===== src/rtl/frogger_pkg.sv =====
// Shared types, grid constants and helpers for the frogger game blocks.
// The frog sprite generator uses facing_t, so its encoding must stay fixed.
package frogger_pkg;

  localparam int unsigned COORD_W       = 10;
  localparam int unsigned CELL_PX       = 32;
  localparam int unsigned HOP_STEP_PX   = 4;
  localparam int unsigned SPAWN_X       = 288;
  localparam int unsigned SPAWN_Y       = 448;
  localparam int unsigned SCREEN_MAX_X  = 608;
  localparam int unsigned SCREEN_MAX_Y  = 448;
  localparam int unsigned RESPAWN_TICKS = 60;

  localparam logic [11:0] COL_FROG  = 12'h2E2;
  localparam logic [11:0] COL_WATER = 12'h11A;
  localparam logic [11:0] COL_ROAD  = 12'h222;
  localparam logic [11:0] COL_GRASS = 12'h4A2;

  typedef enum logic [1:0] {
    FACE_UP    = 2'b00,
    FACE_DOWN  = 2'b01,
    FACE_LEFT  = 2'b10,
    FACE_RIGHT = 2'b11
  } facing_t;

  typedef enum logic [1:0] {
    IDLE = 2'd0,
    HOP  = 2'd1,
    DEAD = 2'd2
  } ctrl_state_t;

  typedef struct packed {
    logic [COORD_W-1:0] x;
    logic [COORD_W-1:0] y;
  } frog_pos_t;

  // Request bit index equals the facing code; lower index wins.
  function automatic logic [3:0] prio_onehot(input logic [3:0] e);
    if (e[0])      return 4'b0001;
    else if (e[1]) return 4'b0010;
    else if (e[2]) return 4'b0100;
    else if (e[3]) return 4'b1000;
    else           return 4'b0000;
  endfunction

  function automatic frog_pos_t step_pos(input frog_pos_t p, input facing_t f,
                                         input logic [COORD_W-1:0] d);
    frog_pos_t r;
    r = p;
    case (f)
      FACE_UP:    r.y = p.y - d;
      FACE_DOWN:  r.y = p.y + d;
      FACE_LEFT:  r.x = p.x - d;
      FACE_RIGHT: r.x = p.x + d;
      default:    r = p;
    endcase
    return r;
  endfunction

endpackage


===== src/rtl/btn_sync_edge.sv =====
// Two-flop synchronizer for a raw button followed by a rising-edge pulse.
module btn_sync_edge (
  input  logic clk,
  input  logic reset,
  input  logic btn,
  output logic rise_c
);

  // [0] metastable stage, [1] synchronized level, [2] previous level
  logic [2:0] sh;

  always_ff @(posedge clk or posedge reset) begin
    if (reset) sh <= 3'b000;
    else       sh <= {sh[1:0], btn};
  end

  assign rise_c = sh[1] & ~sh[2];

endmodule


===== src/rtl/frog_ctrl.sv =====
// Frog motion controller: button requests to grid-aligned hops, one step per
// video frame, with death/respawn handling. All outputs are registered.
module frog_ctrl
  import frogger_pkg::*;
#(
  parameter int unsigned FROG_SIZE      = CELL_PX,
  parameter int unsigned STEP_PX        = HOP_STEP_PX,
  parameter int unsigned START_X        = SPAWN_X,
  parameter int unsigned START_Y        = SPAWN_Y,
  parameter int unsigned MAX_X          = SCREEN_MAX_X,
  parameter int unsigned MAX_Y          = SCREEN_MAX_Y,
  parameter int unsigned RESPAWN_FRAMES = RESPAWN_TICKS
) (
  input  logic               clk,
  input  logic               reset,
  input  logic               frame_tick,
  input  logic               btn_up,
  input  logic               btn_down,
  input  logic               btn_left,
  input  logic               btn_right,
  input  logic               kill,
  output logic [COORD_W-1:0] frog_x,
  output logic [COORD_W-1:0] frog_y,
  output logic [1:0]         facing,
  output logic               hopping,
  output logic               hop_done,
  output logic               dead
);

  localparam int unsigned STEPS  = FROG_SIZE / STEP_PX;
  localparam int unsigned STEP_W = (STEPS > 1) ? $clog2(STEPS) : 1;
  localparam int unsigned DEAD_W = (RESPAWN_FRAMES > 1) ? $clog2(RESPAWN_FRAMES) : 1;

  ctrl_state_t        state, state_d;
  logic [3:0]         req, req_d;
  logic [STEP_W-1:0]  step_cnt, step_d;
  logic [DEAD_W-1:0]  dead_cnt, dcnt_d;
  logic [COORD_W-1:0] x_d, y_d;
  facing_t            facing_d, req_dir, mv_dir;
  logic               hop_done_d, legal;
  logic [3:0]         btn_raw, edge_c;
  frog_pos_t          mv_pos;

  assign btn_raw = {btn_right, btn_left, btn_down, btn_up};

  for (genvar i = 0; i < 4; i++) begin : g_btn
    btn_sync_edge u_btn (
      .clk    (clk),
      .reset  (reset),
      .btn    (btn_raw[i]),
      .rise_c (edge_c[i])
    );
  end

  always_comb begin
    if (req[0])      req_dir = FACE_UP;
    else if (req[1]) req_dir = FACE_DOWN;
    else if (req[2]) req_dir = FACE_LEFT;
    else             req_dir = FACE_RIGHT;
  end

  // Target-cell bounds check on the aligned position, before any subtraction
  always_comb begin
    legal = 1'b0;
    case (req_dir)
      FACE_UP:    legal = 32'(frog_y) >= FROG_SIZE;
      FACE_DOWN:  legal = 32'(frog_y) + FROG_SIZE <= MAX_Y;
      FACE_LEFT:  legal = 32'(frog_x) >= FROG_SIZE;
      FACE_RIGHT: legal = 32'(frog_x) + FROG_SIZE <= MAX_X;
      default:    legal = 1'b0;
    endcase
  end

  assign mv_dir = (state == IDLE) ? req_dir : facing_t'(facing);
  assign mv_pos = step_pos('{x: frog_x, y: frog_y}, mv_dir, COORD_W'(STEP_PX));

  always_comb begin
    state_d    = state;
    req_d      = req;
    step_d     = step_cnt;
    dcnt_d     = dead_cnt;
    x_d        = frog_x;
    y_d        = frog_y;
    facing_d   = facing_t'(facing);
    hop_done_d = 1'b0;

    case (state)
      IDLE: begin
        if (|edge_c)         req_d = prio_onehot(edge_c);
        else if (frame_tick) req_d = 4'b0000;
        if (frame_tick && (|req)) begin
          facing_d = req_dir;
          if (legal) begin
            state_d = HOP;
            x_d     = mv_pos.x;
            y_d     = mv_pos.y;
            step_d  = STEP_W'(1);
          end
        end
      end
      HOP: begin
        req_d = 4'b0000;
        if (frame_tick) begin
          x_d = mv_pos.x;
          y_d = mv_pos.y;
          if (step_cnt == STEP_W'(STEPS - 1)) begin
            state_d    = IDLE;
            step_d     = '0;
            hop_done_d = 1'b1;
          end else begin
            step_d = step_cnt + STEP_W'(1);
          end
        end
      end
      DEAD: begin
        req_d = 4'b0000;
        if (frame_tick) begin
          if (dead_cnt == DEAD_W'(RESPAWN_FRAMES - 1)) begin
            state_d  = IDLE;
            dcnt_d   = '0;
            x_d      = COORD_W'(START_X);
            y_d      = COORD_W'(START_Y);
            facing_d = FACE_UP;
          end else begin
            dcnt_d = dead_cnt + DEAD_W'(1);
          end
        end
      end
      default: state_d = IDLE;
    endcase

    // Kill overrides any same-cycle tick; already dead means no restart
    if (kill && (state != DEAD)) begin
      state_d    = DEAD;
      req_d      = 4'b0000;
      step_d     = '0;
      dcnt_d     = '0;
      x_d        = frog_x;
      y_d        = frog_y;
      facing_d   = facing_t'(facing);
      hop_done_d = 1'b0;
    end
  end

  always_ff @(posedge clk or posedge reset) begin
    if (reset) begin
      state    <= IDLE;
      req      <= 4'b0000;
      step_cnt <= '0;
      dead_cnt <= '0;
      frog_x   <= COORD_W'(START_X);
      frog_y   <= COORD_W'(START_Y);
      facing   <= FACE_UP;
      hopping  <= 1'b0;
      hop_done <= 1'b0;
      dead     <= 1'b0;
    end else begin
      state    <= state_d;
      req      <= req_d;
      step_cnt <= step_d;
      dead_cnt <= dcnt_d;
      frog_x   <= x_d;
      frog_y   <= y_d;
      facing   <= facing_d;
      hopping  <= (state_d == HOP);
      hop_done <= hop_done_d;
      dead     <= (state_d == DEAD);
    end
  end

endmodule


===== config.mk =====
export PLATFORM = ihp-sg13g2
export DESIGN_NAME = frog_ctrl
export DESIGN_NICKNAME = d
export VERILOG_FILES = /design/src/rtl/frogger_pkg.sv /design/src/rtl/btn_sync_edge.sv /design/src/rtl/frog_ctrl.sv
export SDC_FILE = /design/constraint.sdc
export NUM_CORES = 1
export LEC_CHECK = 0
export ABC_AREA = 0
export BUFFER_PORTS_ARGS = -buffer_cell sg13g2_buf_4
export CORE_ASPECT_RATIO = 1.1
export CORE_MARGIN = 20
export CORE_UTILIZATION = 40
export CTS_BUF_LIST = sg13g2_buf_4
export CTS_CLUSTER_DIAMETER = 120
export DETAILED_ROUTE_END_ITERATION = 7
export SYNTH_ARGS = -nofsm -noshare
export SYNTH_HDL_FRONTEND = slang
export SYNTH_SLANG_ARGS = --single-unit

===== constraint.sdc =====
create_clock -name clk -period 1.6 [get_ports clk]
set_input_delay 0.24 -clock clk [delete_from_list [all_inputs] [get_ports clk]]
set_output_delay 0.24 -clock clk [all_outputs]
set_load 0.02 [all_outputs]

# After elaboration in Yosys (flattened, before gate mapping)
# Cells that the tools add are included.
[word_totals]
regBits = 52
latchBits = 0
ram_bits = 0
rom_bits = 0
input_bits = 8
output_inout_bits = 25
word_cells = 129
mem_count = 0
[classes]
add_sub_neg = 8
n_mul = 0
div_mod_pow = 0
n_lt_le_gt_ge = 4
n_eq_ne = 22
shifts = 0
mux = 53
bitwise = 9
reduce_logical = 19
[op_table]
columns = ["operator", "n"]
rows = [
  ["two-way mux 10 bit", 10],
  ["one-hot mux 10 bit (3 select lines)", 2],
  ["one-hot mux 10 bit (2 select lines)", 2],
  ["two-way mux 4 bit", 7],
  ["two-way mux 2 bit", 13],
  ["two-way mux 6 bit", 4],
  ["adder 10 x 6 -> 11 bit, second input constant", 2],
  ["adder 10 x 3 -> 10 bit, second input constant", 2],
  [">= comparator 10 x 6 -> 1 bit, second input constant", 2],
  ["subtractor 10 x 3 -> 10 bit, second input constant", 2],
  ["two-way mux 3 bit", 5],
  ["equality test 2 bit, second input constant", 6],
  ["<= comparator 11 x 10 -> 1 bit, second input constant", 1],
  ["<= comparator 11 x 9 -> 1 bit, second input constant", 1],
  ["!= test 2 bit, second input constant", 5],
  ["nonzero test 3 bit", 3],
  ["equality test 2 x 1 -> 1 bit, second input constant", 4],
  ["one-hot mux 4 bit (2 select lines)", 1],
  ["OR reduction 4 bit", 2],
  ["AND reduction 7 bit", 1],
  ["adder 6 x 1 -> 6 bit, second input constant", 1],
  ["equality test 6 bit, second input constant", 1],
  ["zero test 2 bit", 3],
  ["one-hot mux 2 bit (3 select lines)", 1],
  ["other kinds (19)", 34],
]

# Depth between registers and ports, before layout
# Gate-level depths: netlist (run 1).
[depth]
depth_word = 10
mapped_depth = 8
ltp_nobuf = 6

# Cells and area by module
# Synthesis (run 1) repeated with hierarchy kept, for this count alone.
[hier_totals]
cells_unflattened = 307
area_unflattened_um2 = 4771.6
[modules_own_cells]
columns = ["mod", "instances", "cells_per_inst", "area_each_um2", "seq_area_each_um2"]
rows = [
  ["frog_ctrl", 1, 287, 4111.1, 1665.6],
  ["btn_sync_edge", 4, 5, 165.1, 147.0],
]

# Least setup slack after synthesis (run 1)
# No wires, ideal clock.
[synth_path]
path_type = "register -> register"
startpoint = "register, netlist name dead"
endpoint = "register frog_x[6]"
setup_time_ps = 128
arrival_ps = 1277
required_ps = 1472
path_slack_ps = 195
path_stages_with_launch = 8
path_buffers = 1
synth_period_minus_slack_ps = 1405
cell_sequence = "dfrbpq_1 > or2_1 > buf_4 > mux2_1 > nor4_1 > a22oi_1 > nand3b_1 > a22oi_1"
[synth_lines]
columns = ["item", "line_no", "source"]
rows = [
  ["to (signal assigned)", "frog_ctrl.sv:151", "frog_x <= COORD_W'(START_X);"],
  ["to (decl)", "frog_ctrl.sv:22", "output logic [COORD_W-1:0] frog_x,"],
]

==> results of run 1 <==
-- power by group through the flow --
stage	sequential (mW)	combinational [mW]	clock, mW
after floorplan	1.71	0.128	0
after global placement	1.71	0.199	0
after detailed placement	1.71	0.204	0
after CTS	1.69	0.205	0.480
after global routing	1.70	0.227	0.523
final	1.70	0.202	0.460
-- logic make-up after synthesis --
kind of cell              after synthesis  share of synthesized area, %
buffers and inverters                  39                          5.69
xor gates and xnor gates                5                          1.54
other                                   1                         0.154
muxes                                   9                          3.46
and+or+nand+nor                       132                          26.6
DFF                                    46                          47.7
AOI/OAI and AO/OA                      69                          14.8
-- how the worst max path moves through the flow --
stage / startpoint / to / slack (ns) / cells past startpoint
final: dead / frog_y[9] / 0.13 / 7
after global routing: dead / frog_x[6] / 0.0008 / 7
after CTS: dead / frog_x[6] / 0.11 / 7
after detailed placement: dead / frog_x[6] / 0.13 / 7
after global placement: frame_tick / frog_y[3] / 0.15 / 8
after floorplan: dead / frog_x[6] / 0.20 / 7
-- what timing repair did --
| action | 4_1_cts | 5_1_grt |
|---|---|---|
| endpoints found under the setup margin | 0 | 2 |
| setup buffers | 0 | 2 |
| resized for setup | 0 | 1 |
-- synth_stat cells (all sizes together) --
cell type | n | area share [%]
or4 | 2 | 0.61
o21ai | 25 | 4.8
nand4 | 1 | 0.23
xnor2 | 2 | 0.61
mux2 | 9 | 3.5
or3 | 3 | 0.81
a221oi | 4 | 1.2
nand2 | 13 | 2.0
nand2b | 11 | 2.1
nor2b | 7 | 1.3
inv | 24 | 2.8
nand3 | 10 | 1.9
nor4 | 8 | 1.8
buf | 15 | 2.9
nor3 | 17 | 3.4
nand3b | 15 | 4.0
a21o | 8 | 2.2
xor2 | 3 | 0.92
dfrbpq | 46 | 48
nor2 | 25 | 3.8
and2 | 7 | 1.3
and3 | 7 | 1.9
or2 | 6 | 1.2
a22oi | 13 | 3.0
tielo | 1 | 0.15
a21oi | 19 | 3.7
-- cell type report --
class	count	share of cell area, %
clock buffer	9	2.44
tie	4	0.543
sequential	46	42.2
multi-input combinational	215	41.0
inverter	24	2.44
clock inverter	2	0.204
timing repair buffer	52	11.2
-- critical path, stage by stage (launching register included) --
cell      delay, ns
dfrbpq_1       0.26
or2_2          0.18
buf_1          0.12
mux2_1         0.25
nor4_1         0.21
mux2_1         0.15
and2_1         0.09
mux2_1         0.09
-- metal layers --
metal / vias to the layer above / track usage (%) / wire [um]
Metal5: - / 0 / 0
Metal4: 0 / 0 / 224
Metal3: 38 / 8.73 / 3750
Metal1: 1185 / - / -
Metal2: 1016 / 13.7 / 4410
-- through the flow --
step                      total power, mW  std cells  setup WS (ns)  util [%]  hold slack [ns]
after detailed placement             1.92        339          0.130      45.8            0.184
after CTS                            2.38        350          0.111      47.1           0.0839
after global routing                 2.45        352       0.000846      47.2           0.0687
final                                2.36        352          0.133      47.2           0.0970
after floorplan                      1.84        304          0.195         -            0.184
after global placement               1.91        339          0.147      45.8            0.185
-- state kept, by name, summed over array words and instances, names as in the netlist --
register,flops
dead,1
dead_cnt,6
facing,2
frog_x,8
frog_y,8
g_btn.u_btn.sh,12
hop_done,1
hopping,1
req,4
step_cnt,3
-- layout by cell type (no fill, tap or decap), drive strengths merged, types with 2 or more instances in the layout --
cell type / count
nor4: 8
and3: 7
nor2: 25
xnor2: 2
a21oi: 19
a22oi: 13
nor3: 17
nand3b: 15
xor2: 3
nor2b: 7
a21o: 8
inv: 26
and2: 7
nand2b: 11
or2: 6
or4: 2
buf: 61
dfrbpq: 46
nand2: 13
nand3: 10
a221oi: 4
o21ai: 25
mux2: 9
or3: 3
tielo: 4
==> results_dict.tcl, run 1 <==
set metrics [dict create \
    grtUsageTotal_pct 5.50 \
    start_util_pct 41.7 \
    hold_start "btn_up" \
    powerDensity_mw_per_mm2 441 \
    drcViolationCount 0 \
    p_leak_nw 395 \
    drv_fanout 0 \
    reg2reg_depth 7 \
    io_pins 33 \
    critPathLaunchType "flip-flop" \
    p_int_mw 1.94 \
    cts_htree_levels 3 \
    regArea_mm2 0.00225 \
    grt_pass1_wl_um 13800 \
    tapCellCount 0 \
    max_cap_violations 0 \
    clkPwrFrac_pct 19.5 \
    final_net_count 360 \
    min_delay_path_depth 1 \
    via_count 2239 \
    core_area_mm2 0.0113 \
    clockBufferDepth 2 \
    fillCellCount 686 \
    drive_gt1_share_pct 13.1 \
    relSlewSlack_pct 87.3 \
    setup_tns_ns 0 \
    antenna_found_initial 0 \
    r2r-end "frog_y[9]" \
    postPlaceCellArea_mm2 0.00519 \
    rrSetupSlack_ns 0.13 \
    setup_viol 0 \
    switchingPower_uw 415 \
    worstReg2RegStart "dead" \
    gp_congestion 0.481 \
    multi_input_area_mm2 0.00219 \
    power_frac_seq_pct 71.9 \
    holdPathEnd "g_btn[0].u_btn.sh[0]" \
    critical_path.max_fanout 8 \
    firstDrtPassIters 4 \
    drv_slew 0 \
    grt_pass1_vias 2280 \
    path_class "reg2reg" \
    yosys_register_bits 46 \
    yosysWarnings 1 \
    fin_crit_sh_pct 91.7 \
    end_kind "flip-flop" \
    synth_area_per_cell_um2 15.7 \
    p_comb_share_pct 8.6 \
    ys_seq_area_share_pct 47.7 \
    netlist_area_mm2 0.00472 \
    crit_required_ns 1.71 \
    cts_hold_buf 0 \
    grt_start_max_net_pins 9 \
    port_buffers 28 \
    clkTransAtPathRegs_ns 0.05 \
    min_period_ns 1.47 \
    die_h_um 154 \
    peakVddDrop_mv 5.02 \
    routed_wl_um 8380 \
    grt_overflow_total 0 \
    cts_buffers 9 \
    switching_share_pct 17.6 \
    dp_hpwl_um 6390 \
    clk_latency_ns 0.23 \
    critPathArrivalTime_ns 1.58 \
    grt_setup_unrepaired "false" \
    cts_tree "done" \
    wl_per_cell_um 23.8 \
    hold_viol 0 \
    design_area_mm2 0.00535 \
    die_area_mm2 0.0221 \
    drt_iter0_drc 91 \
    viasPerCell 6.36 \
    outcome "complete, no violations" \
    area_growth_pct 13.2 \
    dieWidth_um 144 \
    fmax_mhz 682 \
    syn_inst 301 \
    max_slew.worst_pin.slew_ns 0.318 \
    clock_sinks 46 \
    ant_nets 0 \
    fin_worst_skew_ns 0.00955 \
    cts_root_buffer "buf_4" \
    holdCritPathClass "in2reg" \
    synth_cell_types 31 \
    n_antenna_cell 0 \
    num_rows 29 \
]
No activity file was read; power rests on OpenSTA's default activity.
==> run 2, diff against run 1 <==
SYNTH_HIERARCHICAL = 1   (was unset)
==> run 2 against run 1 <==
  * Clock power barely moved
  * Wire length rose by 2.9%
  * Synthesized cell count rose by 2.0%
  * Total power rose by 10%
  * Largest cell class unchanged
  * Fmax rose by 1.3%
  * Count of clock-buffer cells in the layout did not move
  * Synthesized area rose by 1.1%
  * Via count rose by 2.8%
  * Worst hold slack got worse by 0.0036 ns
  * Register-to-register slack improved by 0.02 ns
  * Utilization barely moved
==> results_dict.tcl, run 2 <==
set metrics [dict create \
    outcome "complete, no violations" \
    viasPerCell 6.48 \
    wl_metal3_um 4050 \
    most-common-layout-cells "dfrbpq_1, o21ai_1, buf_4, nor2_1, inv_1" \
    dieWidth_um 144 \
    synth_area_per_cell_um2 15.5 \
    routed_wl_um 8630 \
    yosys_register_bits 46 \
    wl_per_cell_um 24.3 \
    r2r-end "frog_y[6]" \
    min_delay_path_depth 1 \
    path_class "reg2reg" \
    io_pins 33 \
    regArea_mm2 0.00225 \
    worstReg2RegStart "frog_y[5]" \
    max_slew.worst_pin.slew_ns 0.409 \
    critPathLaunch "frog_y[5]" \
    clkTransAtPathRegs_ns 0.05 \
    cts_hold_buf 0 \
    cts_setup_buffers 0 \
    reg2reg_depth 8 \
    cts_htree_levels 3 \
    crit_required_ns 1.71 \
    die_h_um 155 \
    yosysWarnings 7 \
    antenna_found_initial 0 \
    syn_inst 307 \
    ctsResizeCount 0 \
    cts_tree "done" \
    final_net_count 363 \
    max_cap_violations 0 \
    multi_input_area_mm2 0.00223 \
    fmax_mhz 690 \
    cp_slowest_cell "dfrbpq_1" \
    core_area_mm2 0.0114 \
    fillCellCount 691 \
    grt_start_max_net_pins 9 \
    drt_iter0_drc 218 \
    path_cells "inv_1, nor4_2, o21ai_1, o21ai_1, buf_8, buf_1, or4_1, nand3_1" \
    setup_tns_ns 0 \
    tapCellCount 0 \
    ys_seq_area_share_pct 47.2 \
    grt_overflow_total 0 \
    clock_sinks 46 \
    drv_slew 0 \
    largest_reg_flops 12 \
    clockBufferDepth 2 \
    drv_fanout 0 \
    fin_crit_sh_pct 90.5 \
    top_register "g_btn.u_btn/sh" \
    final_common_cell "dfrbpq_1" \
    yosysMostFrequentCell "dfrbpq_1" \
    cp_top_family "simple AND/OR/NAND/NOR gates" \
    rrSetupSlack_ns 0.15 \
    p_leak_nw 397 \
    relSlewSlack_pct 83.7 \
    cts_root_buffer "buf_4" \
    port_buffers 28 \
    critPathBufInv 3 \
    firstDrtPassIters 7 \
    n_antenna_cell 0 \
    critPathLaunchType "flip-flop" \
    hold_start "btn_up" \
    grt_pass1_wl_um 14200 \
    wl_metal2_um 4340 \
    die_area_mm2 0.0223 \
    start_util_pct 42.0 \
    via_count 2301 \
    critPathMaxStageDelay_ns 0.26 \
    drcViolationCount 0 \
    crit_path_frequent_cell "o21ai_1" \
    netlist_area_mm2 0.00477 \
    synth_cell_types 34 \
    num_rows 29 \
    grtUsageTotal_pct 5.53 \
    powerDensity_mw_per_mm2 483 \
    fin_worst_skew_ns 0.00446 \
    end_kind "flip-flop" \
    min_period_ns 1.45 \
    synth_top_area_share_pct 47.2 \
    gp_congestion 0.502 \
    cts_buffers 9 \
    holdPathEnd "g_btn[0].u_btn/sh[0]" \
    yosys.area.top_type "dfrbpq_1" \
    synthTopCellsByArea "dfrbpq_1, o21ai_1, nor2_1" \
    setup_viol 0 \
    holdCritPathClass "in2reg" \
    grt_setup_unrepaired "false" \
    area_growth_pct 12.6 \
    synth_commonest_cells "dfrbpq_1, o21ai_1, nor2_1" \
    hold_viol 0 \
    critPathArrivalTime_ns 1.55 \
    wl_metal4_um 228 \
    p_total_mw 2.59 \
    peakVddDrop_mv 3.53 \
    ant_nets 0 \
    ys.flop_type "dfrbpq_1" \
    largest_registers "g_btn.u_btn/sh: 12 flops, frog_x: 8 flops, frog_y: 8 flops" \
    grt_pass1_vias 2348 \
    critical_path.max_fanout 8 \
    drive_gt1_share_pct 13.5 \
    clk_latency_ns 0.23 \
    dp_hpwl_um 6560 \
]
run 2: per-layer routing:
layer   GRT usage (%)  up-vias  share of wire [%]
Metal4              0        0                2.6
Metal1              -     1215                  -
Metal2           13.7     1035                 50
Metal5              0        -                  0
Metal3           8.99       51                 47
run 2: logic make-up after synthesis:
family / synth area share (%)
xor gates and xnor gates: 1.83
AOI/OAI and AO/OA: 14.4
and+or+nand+nor: 28.3
other: 0.152
buffers and inverters: 6.12
muxes: 1.90
DFF: 47.2
run 2: layout make-up:
| type | instances | area share [%] |
|---|---|---|
| Clock inverter | 2 | 0.203 |
| Multi-Input combinational cell | 219 | 41.5 |
| Clock buffer | 9 | 2.43 |
| Inverter | 24 | 2.43 |
| Sequential cell | 46 | 41.9 |
| Timing Repair Buffer | 51 | 11.0 |
| Tie cell | 4 | 0.540 |
run 2: worst max path at each step:
stage,to,slack [ns],cells past startpoint
CTS,frog_y[7],0.08,8
global route,frog_y[7],0.002,8
global placement,frog_y[9],0.17,8
finish,frog_y[6],0.15,8
floorplan,frog_x[8],0.33,8
detailed placement,frog_y[7],0.12,8
run 2: power by group:
part	internal, mW	switching (mW)	total (mW)
sequential	1.68	0.0880	1.77
combinational	0.167	0.199	0.365
clock	0.211	0.251	0.462
run 2: through the flow:
step	setup WS [ns]	instance area [um2]	instances	util [%]	hold WS, ns
2_1_floorplan	0.333	4790	310	-	0.184
3_3_place_gp	0.174	5220	344	45.9	0.184
3_5_place_dp	0.123	5220	344	45.9	0.184
4_1_cts	0.0792	5360	355	47.2	0.0786
5_1_grt	0.00242	5370	355	47.3	0.0580
6_report	0.152	5370	355	47.3	0.0934
run 2: worst register-to-register path, delay by kind of cell (launching register included):
family	cells	stage delay, ns
buffers and inverters	3	0.41
and+or+nand+nor	3	0.41
DFF	1	0.26
AOI/OAI and AO/OA	2	0.23
==> run 3, diff against run 2 <==
ABC_AREA = unset   (was 0)
CTS_CLUSTER_SIZE = 4   (was unset)
PLACE_DENSITY = 0.69   (was unset)
==> run 3 against run 2 <==
  * Final area up 0.74%
  * Clock power increased by 2%
  * Non-clock buffer count up 5
  * Critical path type unchanged
  * Critical endpoint is now frog_y[8]
  * Largest cell class unchanged
==> results_dict.tcl, run 3 (synthesis results as in run 2) <==
set metrics [dict create \
    antenna_found_initial 0 \
    worstReg2RegStart "frog_x[8]" \
    n_antenna_cell 0 \
    regArea_mm2 0.00225 \
    fin_crit_sh_pct 94.1 \
    max_cap_violations 0 \
    dp_hpwl_um 6600 \
    die_area_mm2 0.0223 \
    setup_viol 0 \
    cts_hold_buf 0 \
    critPathBufInv 2 \
    cts_setup_buffers 0 \
    clock_sinks 46 \
    wl_per_cell_um 24.0 \
    final_common_cell "dfrbpq_1" \
    grt_setup_unrepaired "false" \
    top_register "g_btn.u_btn/sh" \
    drv_fanout 0 \
    end_kind "flip-flop" \
    cts_htree_levels 3 \
    dieWidth_um 144 \
    clkTransAtPathRegs_ns 0.05 \
    largest_registers "g_btn.u_btn/sh: 12 flops, frog_x: 8 flops, frog_y: 8 flops" \
    start_util_pct 42.0 \
    io_pins 33 \
    cp_slowest_cell "a221oi_1" \
    port_buffers 28 \
    grt_overflow_total 0 \
    most-common-layout-cells "dfrbpq_1, o21ai_1, buf_4, nor2_1, inv_1" \
    drt_iter0_drc 148 \
    multi_input_area_mm2 0.00223 \
    fin_worst_skew_ns 0.00728 \
    peakVddDrop_mv 4.34 \
    final_net_count 368 \
    grtUsageTotal_pct 5.39 \
    critical_path.max_fanout 6 \
    grt_pass1_wl_um 14000 \
    p_leak_nw 397 \
    relSlewSlack_pct 84.5 \
    setup_tns_ns 0 \
    p_total_mw 2.60 \
    critPathLaunch "frog_x[8]" \
    viasPerCell 6.43 \
    path_class "reg2reg" \
    grt_pass1_vias 2334 \
    gp_congestion 0.501 \
    clk_latency_ns 0.23 \
    num_rows 29 \
    reg2reg_depth 8 \
    crit_required_ns 1.71 \
    critPathMaxStageDelay_ns 0.23 \
    min_period_ns 1.51 \
    holdCritPathClass "in2reg" \
    drcViolationCount 0 \
    critPathLaunchType "flip-flop" \
    fillCellCount 675 \
    largest_reg_flops 12 \
    fmax_mhz 664 \
    clockBufferDepth 2 \
    firstDrtPassIters 4 \
    path_cells "nor2b_2, nand4_1, a221oi_1, o21ai_1, buf_1, buf_1, or4_1, nand3_1" \
    drv_slew 0 \
    crit_path_frequent_cell "buf_1" \
    tapCellCount 0 \
    cts_buffers 9 \
    hold_start "btn_up" \
    path_depth 8 \
    cp_top_family "simple AND/OR/NAND/NOR gates" \
    drive_gt1_share_pct 13.9 \
    ant_nets 0 \
    routed_wl_um 8650 \
    grt_start_max_net_pins 9 \
    outcome "complete, no violations" \
    critPathArrivalTime_ns 1.62 \
    hold_viol 0 \
    ctsResizeCount 0 \
    cts_root_buffer "buf_4" \
    cts_tree "done" \
    max_slew.worst_pin.slew_ns 0.389 \
    core_area_mm2 0.0114 \
    powerDensity_mw_per_mm2 481 \
    min_delay_path_depth 1 \
    die_h_um 155 \
    area_growth_pct 13.5 \
    via_count 2314 \
    holdWs_ns 0.0990 \
]
## run 3: cell types whose count changed in the layout (fill, tap and decap cells not counted), sizes merged
cell / change
buf: +5
## run 3: worst paths after layout
| check | to | slack, ns |
|---|---|---|
| max | frog_y[8] | 0.09 |
| min | g_btn[0].u_btn/sh[0] | 0.1 |
| max reg2reg | frog_y[8] | 0.09 |
| min reg2reg | g_btn[1].u_btn/sh[1] | 0.20 |
| max in group asynchronous | facing[0] | 0.83 |
| min in group asynchronous | g_btn[0].u_btn/sh[0] | 0.28 |
## run 3: worst reg2reg max path: cells and delay by family (launching register included)
family	cells	stage delay, ns
flops	1	0.22
buf+inv	2	0.28
compound gates	2	0.39
simple gates	4	0.50
## run 3: layout make-up
cell class / count / share of cell area [%]
Sequential cell: 46 / 41.6
Clock inverter: 2 / 0.201
Multi-Input combinational cell: 219 / 41.2
Clock buffer: 9 / 2.41
Timing Repair Buffer: 56 / 11.6
Tie cell: 4 / 0.536
Inverter: 24 / 2.41
## run 3: per-stage QoR
| stage | util (%) | instances | instance area (um2) | worst slack [ns] |
|---|---|---|---|---|
| after CTS | 47.5 | 360 | 5400 | 0.109 |
| after global placement | 46.3 | 349 | 5260 | 0.176 |
| after detailed placement | 46.3 | 349 | 5260 | 0.127 |
| after global routing | 47.6 | 360 | 5410 | 0.00326 |
| final | 47.6 | 360 | 5410 | 0.0937 |
| after floorplan | - | 310 | 4790 | 0.333 |
## run 3: routing by layer
layer / vias to the layer above / wire length [um] / share of wire [%] / GRT usage [%]
Metal1: 1228 / - / - / -
Metal2: 1056 / 4490 / 52 / 13.1
Metal3: 30 / 4000 / 46 / 8.99
Metal4: 0 / 160 / 1.9 / 0
Metal5: - / 0 / 0 / 0
## run 3: where the power goes
part,switching (mW),internal (mW)
registers,0.0868,1.68
logic,0.201,0.168
clock network,0.258,0.211
